`config.mk`:
```
export PLATFORM = asap7
export DESIGN_NAME = burst_mem_flat
export DESIGN_NICKNAME = d
export VERILOG_FILES = /design/src/rtl/burst_mem_if.sv /design/src/rtl/burst_mem.sv /design/src/flat_wrapper.sv
export SDC_FILE = /design/constraint.sdc
export NUM_CORES = 2
export LEC_CHECK = 0
export BUFFER_PORTS_ARGS = -buffer_cell BUFx4_ASAP7_75t_R
export CAP_MARGIN = 40
export CORE_ASPECT_RATIO = 0.7
export CORE_MARGIN = 2
export CORE_UTILIZATION = 31
export CORNER = BC
export CTS_BUF_LIST = BUFx2_ASAP7_75t_R
export DETAILED_ROUTE_END_ITERATION = 12
export HOLD_SLACK_MARGIN = 8.0
export PLACE_DENSITY = 0.46
export SLEW_MARGIN = 15
export SYNTH_ARGS = -nofsm -noshare
export SYNTH_HDL_FRONTEND = slang
export SYNTH_SLANG_ARGS = --single-unit
```
`constraint.sdc`:
```
# times in ps, capacitances in fF
create_clock -name clk -period 720 [get_ports clk]
set_input_delay 0 -clock clk [delete_from_list [all_inputs] [get_ports clk]]
set_output_delay 0 -clock clk [all_outputs]
set_load 2 [all_outputs]
```
`src/rtl/burst_mem_if.sv`:
```
// Request/response bundle for burst_mem; master drives requests, slave is the memory.
interface burst_mem_if #(
   parameter int log2_number_of_cells = 8,
   parameter int cell_size            = 8,
   parameter int max_access_cells     = 4
);
   localparam int SW = $clog2(max_access_cells);
   localparam int W  = max_access_cells * cell_size;

   logic                            start;
   logic                            we;
   logic                            re;
   logic [log2_number_of_cells-1:0] addr_bus;
   logic [SW-1:0]                   size;
   logic [W-1:0]                    data_bus_in;
   logic [W-1:0]                    data_bus_out;
   logic                            busy;
   logic                            done;
   logic                            err;
   logic                            parity_err;

   modport master (
      output start, we, re, addr_bus, size, data_bus_in,
      input  data_bus_out, busy, done, err, parity_err
   );

   modport slave (
      input  start, we, re, addr_bus, size, data_bus_in,
      output data_bus_out, busy, done, err, parity_err
   );
endinterface

```
`src/rtl/burst_mem.sv`:
```
// Burst memory moving 1..max_access_cells cells per request, one per clock; done n+1 edges after start.
// Starts while busy or in DONE are dropped silently; optional parity under BURST_MEM_PARITY_EN.
module burst_mem #(
   parameter int log2_number_of_cells = 8,
   parameter int cell_size            = 8,
   parameter int max_access_cells     = 4
) (
   input logic        clk,
   input logic        rst,
   burst_mem_if.slave bus
);
   localparam int SW    = $clog2(max_access_cells);
   localparam int W     = max_access_cells * cell_size;
   localparam int DEPTH = 2 ** log2_number_of_cells;

   typedef logic [log2_number_of_cells-1:0] addr_t;
   typedef enum logic [1:0] {IDLE, XFER, DONE} state_t;

   state_t               state_q;
   logic [cell_size-1:0] mem [DEPTH];
   addr_t                addr_q;
   logic [SW-1:0]        size_q;
   logic [SW-1:0]        cnt_q;
   logic [SW-1:0]        cnt_d;
   logic [W-1:0]         wdata_q;
   logic [W-1:0]         rdata_q;
   logic [W-1:0]         rdata_d;
   logic                 wr_q;
   logic                 busy_q;
   logic                 done_q;
   logic                 err_q;
   addr_t                cell_addr;
   logic [cell_size-1:0] wlane;
   logic [cell_size-1:0] rcell;

   assign cell_addr = addr_q + addr_t'(cnt_q);
   assign cnt_d     = cnt_q + 1'b1;
   assign wlane     = wdata_q[int'(cnt_q)*cell_size +: cell_size];
   assign rcell     = mem[cell_addr];

   // First read beat also zeroes lanes beyond this request's cell count.
   always_comb begin
      rdata_d = rdata_q;
      if (cnt_q == '0) begin
         for (int k = 1; k < max_access_cells; k++) begin
            if (k > int'(size_q)) rdata_d[k*cell_size +: cell_size] = '0;
         end
      end
      rdata_d[int'(cnt_q)*cell_size +: cell_size] = rcell;
   end

`ifdef BURST_MEM_PARITY_EN
   logic par_mem [DEPTH];
   logic parity_err_q;
   assign bus.parity_err = parity_err_q;
`else
   assign bus.parity_err = 1'b0;
`endif

   always_ff @(posedge clk) begin
      if (rst) begin
         state_q <= IDLE;
         addr_q  <= '0;
         size_q  <= '0;
         cnt_q   <= '0;
         wdata_q <= '0;
         rdata_q <= '0;
         wr_q    <= 1'b0;
         busy_q  <= 1'b0;
         done_q  <= 1'b0;
         err_q   <= 1'b0;
         for (int i = 0; i < DEPTH; i++) mem[i] <= '0;
`ifdef BURST_MEM_PARITY_EN
         parity_err_q <= 1'b0;
         for (int i = 0; i < DEPTH; i++) par_mem[i] <= 1'b0;
`endif
      end else begin
         done_q <= 1'b0;
         err_q  <= 1'b0;
         case (state_q)
            IDLE: begin
               if (bus.start) begin
                  if (bus.we ^ bus.re) begin
                     addr_q  <= bus.addr_bus;
                     size_q  <= bus.size;
                     wdata_q <= bus.data_bus_in;
                     wr_q    <= bus.we;
                     cnt_q   <= '0;
                     busy_q  <= 1'b1;
                     state_q <= XFER;
`ifdef BURST_MEM_PARITY_EN
                     parity_err_q <= 1'b0;
`endif
                  end else begin
                     err_q <= 1'b1;
                  end
               end
            end
            XFER: begin
               if (wr_q) begin
                  mem[cell_addr] <= wlane;
`ifdef BURST_MEM_PARITY_EN
                  par_mem[cell_addr] <= ^wlane;
`endif
               end else begin
                  rdata_q <= rdata_d;
`ifdef BURST_MEM_PARITY_EN
                  if ((^rcell) != par_mem[cell_addr]) parity_err_q <= 1'b1;
`endif
               end
               cnt_q <= cnt_d;
               if (cnt_q == size_q) begin
                  busy_q  <= 1'b0;
                  done_q  <= 1'b1;
                  state_q <= DONE;
               end
            end
            DONE:    state_q <= IDLE;
            default: state_q <= IDLE;
         endcase
      end
   end

   assign bus.data_bus_out = rdata_q;
   assign bus.busy         = busy_q;
   assign bus.done         = done_q;
   assign bus.err          = err_q;
endmodule

```
`src/flat_wrapper.sv`:
```
// flat-port wrapper written by rule: the top's interface ports become plain ports
module burst_mem_flat 
#(
   parameter int log2_number_of_cells = 8,
   parameter int cell_size            = 8,
   parameter int max_access_cells     = 4
)
  (clk, rst, bus_start, bus_we, bus_re, bus_addr_bus, bus_size, bus_data_bus_in, bus_data_bus_out, bus_busy, bus_done, bus_err, bus_parity_err);
  burst_mem_if #(.log2_number_of_cells(log2_number_of_cells), .cell_size(cell_size), .max_access_cells(max_access_cells)) bus_i ();
  input logic clk;
  input logic rst;
  input wire logic [$bits(bus_i.start)-1:0] bus_start;
  input wire logic [$bits(bus_i.we)-1:0] bus_we;
  input wire logic [$bits(bus_i.re)-1:0] bus_re;
  input wire logic [$bits(bus_i.addr_bus)-1:0] bus_addr_bus;
  input wire logic [$bits(bus_i.size)-1:0] bus_size;
  input wire logic [$bits(bus_i.data_bus_in)-1:0] bus_data_bus_in;
  output wire logic [$bits(bus_i.data_bus_out)-1:0] bus_data_bus_out;
  output wire logic [$bits(bus_i.busy)-1:0] bus_busy;
  output wire logic [$bits(bus_i.done)-1:0] bus_done;
  output wire logic [$bits(bus_i.err)-1:0] bus_err;
  output wire logic [$bits(bus_i.parity_err)-1:0] bus_parity_err;
  assign bus_i.start = bus_start;
  assign bus_i.we = bus_we;
  assign bus_i.re = bus_re;
  assign bus_i.addr_bus = bus_addr_bus;
  assign bus_i.size = bus_size;
  assign bus_i.data_bus_in = bus_data_bus_in;
  assign bus_data_bus_out = bus_i.data_bus_out;
  assign bus_busy = bus_i.busy;
  assign bus_done = bus_i.done;
  assign bus_err = bus_i.err;
  assign bus_parity_err = bus_i.parity_err;
  burst_mem #(.log2_number_of_cells(log2_number_of_cells), .cell_size(cell_size), .max_access_cells(max_access_cells)) u_core (.clk(clk), .rst(rst), .bus(bus_i));
endmodule
```
==> results.toml <==
[status]
status = "completed"

[floorplan]
fp.dieW_um = 87.7
die_area_um2 = 5490
io_pins = 83
design.core.area_um2 = 4880
num_rows = 216
start_util_pct = 31.2
die_height_um = 62.6

[logic_synthesis]
syn-instance-count = 11600
synth_cell_types = 46
yosys_warnings = 1
yosysSeqAreaShare_pct = 40.9
avgSynthCellArea_um2 = 0.131
ys_ff_latch = 2130
syn_area_um2 = 1520
syn_nets = 11700

[hold_path]
hold_depth = 1
hold_class = "reg -> reg"
min_from = "u_core.bus.data_bus_out[12]$_SDFFE_PP0P_"
hold_end = "u_core.bus.data_bus_out[12]$_SDFFE_PP0P_"

[setup_path]
reg2regPathDepth = 11
path_cells = "OR2x2 -> FAx1 -> INVx2 -> OR3x1 -> OR2x2 -> XOR2x2 -> AND2x2 -> BUFx3 -> AND2x2 -> NAND2x1 -> OAI21x1"
slowest_stage = "AND2x2"
crit_cells = 11
worst-path-buf-inv = 2
crit_fanout = 30
reg2reg_from = "u_core.addr_q[0]$_SDFFE_PP0P_"
crit_family = "simple AND/OR/NAND/NOR gates"
cp-end-kind = "flip-flop"
arrival_ps = 725
worstSetupPathType = "reg -> reg"
rr_endpoint = "u_core.mem[106][7]$_SDFFCE_PN0P_"
max_stage_delay_ps = 75
crit_required_ps = 828
r2r_slack_ps = 103
startpoint_type = "flip-flop"

[sta]
rsz0062_at_grt = "false"
max_freq_ghz = 1.62
timing.final.ws_setup_ps = 103
post-route-period-util_pct = 85.7
finalSetupViolations = 0
hold_viol_final = 0
maxSlewViolCount = 0
timing.setup.tns_ps = 0
worstMarginPinSlew_ps = 280
skew_ps = 17.3
slew_headroom_pct = 12.4
min_period_ps = 617

[routing]
drt-initial-drc-count = 2866
num_vias = 120000
finalWirelength_mm = 52.4
drc = 0
first_pass_iters = 5
drtAntennaViolNets = 0
vias_per_cell = 9.36
wl_per_cell_um = 4.08

[clock_tree]
cts.sinks = 2130
cts_tree = "done"
cts_max_level = 5
path_clk_slew_ps = 22
cts_made_buffers = 367
ctsRootBufferMaster = "BUFx2"
cts_max_path_buffers = 4
clock_latency_ps = 133

[cells_and_area]
diodes = 0
area.growth.synth_to_final_pct = 4.90
fin_nets = 11900
final_cell_mix = "DFFHQNx1, OR3x1, OAI21x1, BUFx2, NAND2x1"
layout_commonest_cell = "DFFHQNx1"
drive_gt1_share_pct = 27.9
fin_cells = 12900
nFillCells = 21700

[power_and_ir_drop]
peakVddDrop_v = 0.00148
power_density_nw_per_um2 = 5950
total_power_w = 0.00949
power_leakage_nw = 1050

[global_route]
grt_overflow = 0
grt_pass1_vias = 101000
globalRouteTotalUtil_pct = 10.9
grt_first_pass_wirelength_mm = 71.6
grt_max_degree = 133

[placed_design]
dp.cells = 11700
hpwl_mm = 33.1
port_buffers = 81
place_ws_ps = 136
gp_congestion = 0.580

[flow_run]
cap_viol_max_count = 0
## per-stage QoR
step / cell area, um2 / utilization (%) / hold WS [ps]
after CTS: 1590 / 32.6 / 8.10
after global routing: 1590 / 32.7 / 13.8
after global placement: 1500 / 30.7 / 27.9
after floorplan: 1520 / - / 11.1
after detailed placement: 1510 / 30.9 / 28.0
final: 1590 / 32.7 / 35.9
## synthesized netlist by cell type, drive strengths merged
cell type  instances  share of area (%)
FA                 1              0.013
DFFHQN          2130                 41
OA211            631                4.8
NAND2            811                4.8
AOI22              9              0.086
OA33               8              0.077
OR3             2069                 12
OR2               71               0.41
TIELO              1             0.0029
OA21             398                2.7
AND4              15               0.10
AND2             645                3.7
OA222              1              0.012
AND5              15               0.12
OA31               2              0.029
INV              589                1.7
OR5                1             0.0077
AO221             15               0.14
AO22              12               0.10
AOI211             9               0.10
AND3             282                1.6
AO32              44               0.34
OA22              16               0.15
BUF             1055                5.4
AOI221            12               0.16
XOR2               8              0.085
XNOR2              9              0.096
OR4              138               0.93
OAI21           2058                 16
AOI21             26               0.20
NOR2              26               0.15
AO21             396                2.3
AO222              2              0.023
OAI22            118                1.1
## metal layers
metal	track usage (%)	vias to the layer above	wire [um]
M1	-	41400	-
M6	0	0	0
M2	27.6	69400	22000
M7	0	-	0
M3	19.8	8590	22900
M5	1.60	0	1080
M4	4.44	946	6460
## state kept, by name, indices dropped and copies added (netlist names)
register and cells:
u_core.wdata_q 32, u_core.bus.done 1, u_core.bus.data_bus_out 32, u_core.mem 2048
u_core.cnt_q 2, u_core.bus.busy 1, u_core.bus.err 1, u_core.state_q 2
u_core.size_q 2, u_core.addr_q 8, u_core.wr_q 1
## where the power goes
part	leakage [nW]	internal (W)	switching (W)
Sequential	351	0.00445	0.0000139
Combinational	670	0.000893	0.00144
Clock	24.8	0.000972	0.00173
Total	1050	0.00631	0.00318
## cells by family (layout without fill, tap and decap cells)
family / after synthesis / after routing / share of synthesized area, %
AND/OR/NAND/NOR: 4073 / 4073 / 23.7
AO/OA/AOI/OAI: 3757 / 3757 / 28.1
flip-flops: 2130 / 2130 / 40.9
buffers and inverters: 1644 / 2126 / 7.07
XOR/XNOR: 17 / 17 / 0.181
adder cells (fa/ha/maj): 1 / 1 / 0.0134
other: 1 / 1 / 0.00288
## worst max path at each step
stage / from / endpoint
after floorplan: u_core.cnt_q[0]$_SDFFE_PP0P_ / u_core.bus.data_bus_out[0]$_SDFFE_PP0P_
after global placement: u_core.addr_q[0]$_SDFFE_PP0P_ / u_core.bus.data_bus_out[10]$_SDFFE_PP0P_
after detailed placement: u_core.addr_q[0]$_SDFFE_PP0P_ / u_core.bus.data_bus_out[15]$_SDFFE_PP0P_
after CTS: u_core.addr_q[0]$_SDFFE_PP0P_ / u_core.mem[105][7]$_SDFFCE_PN0P_
after global routing: u_core.addr_q[0]$_SDFFE_PP0P_ / u_core.bus.data_bus_out[31]$_SDFFE_PP0P_
final: u_core.addr_q[0]$_SDFFE_PP0P_ / u_core.mem[106][7]$_SDFFCE_PN0P_
## what timing repair did
item | 4_1_cts | 5_1_grt
hold buffers | 569 | 1
endpoints found under the setup margin | 0 | 0
setup buffers | 0 | 0
endpoints found under the hold margin | 1072 | 2
## area by class of cell
class	count	area, um2	share of cell area [%]
Sequential cell	2130	621	38.9
Multi-Input combinational cell	7848	792	49.7
Timing Repair Buffer	957	92.0	5.77
Clock buffer	525	38.3	2.40
Clock inverter	55	3.35	0.210
Inverter	589	25.9	1.62
Tap cell	759	22.1	1.39
Tie cell	1	0.0437	0.00274
Power figures use the tool's default switching activity.
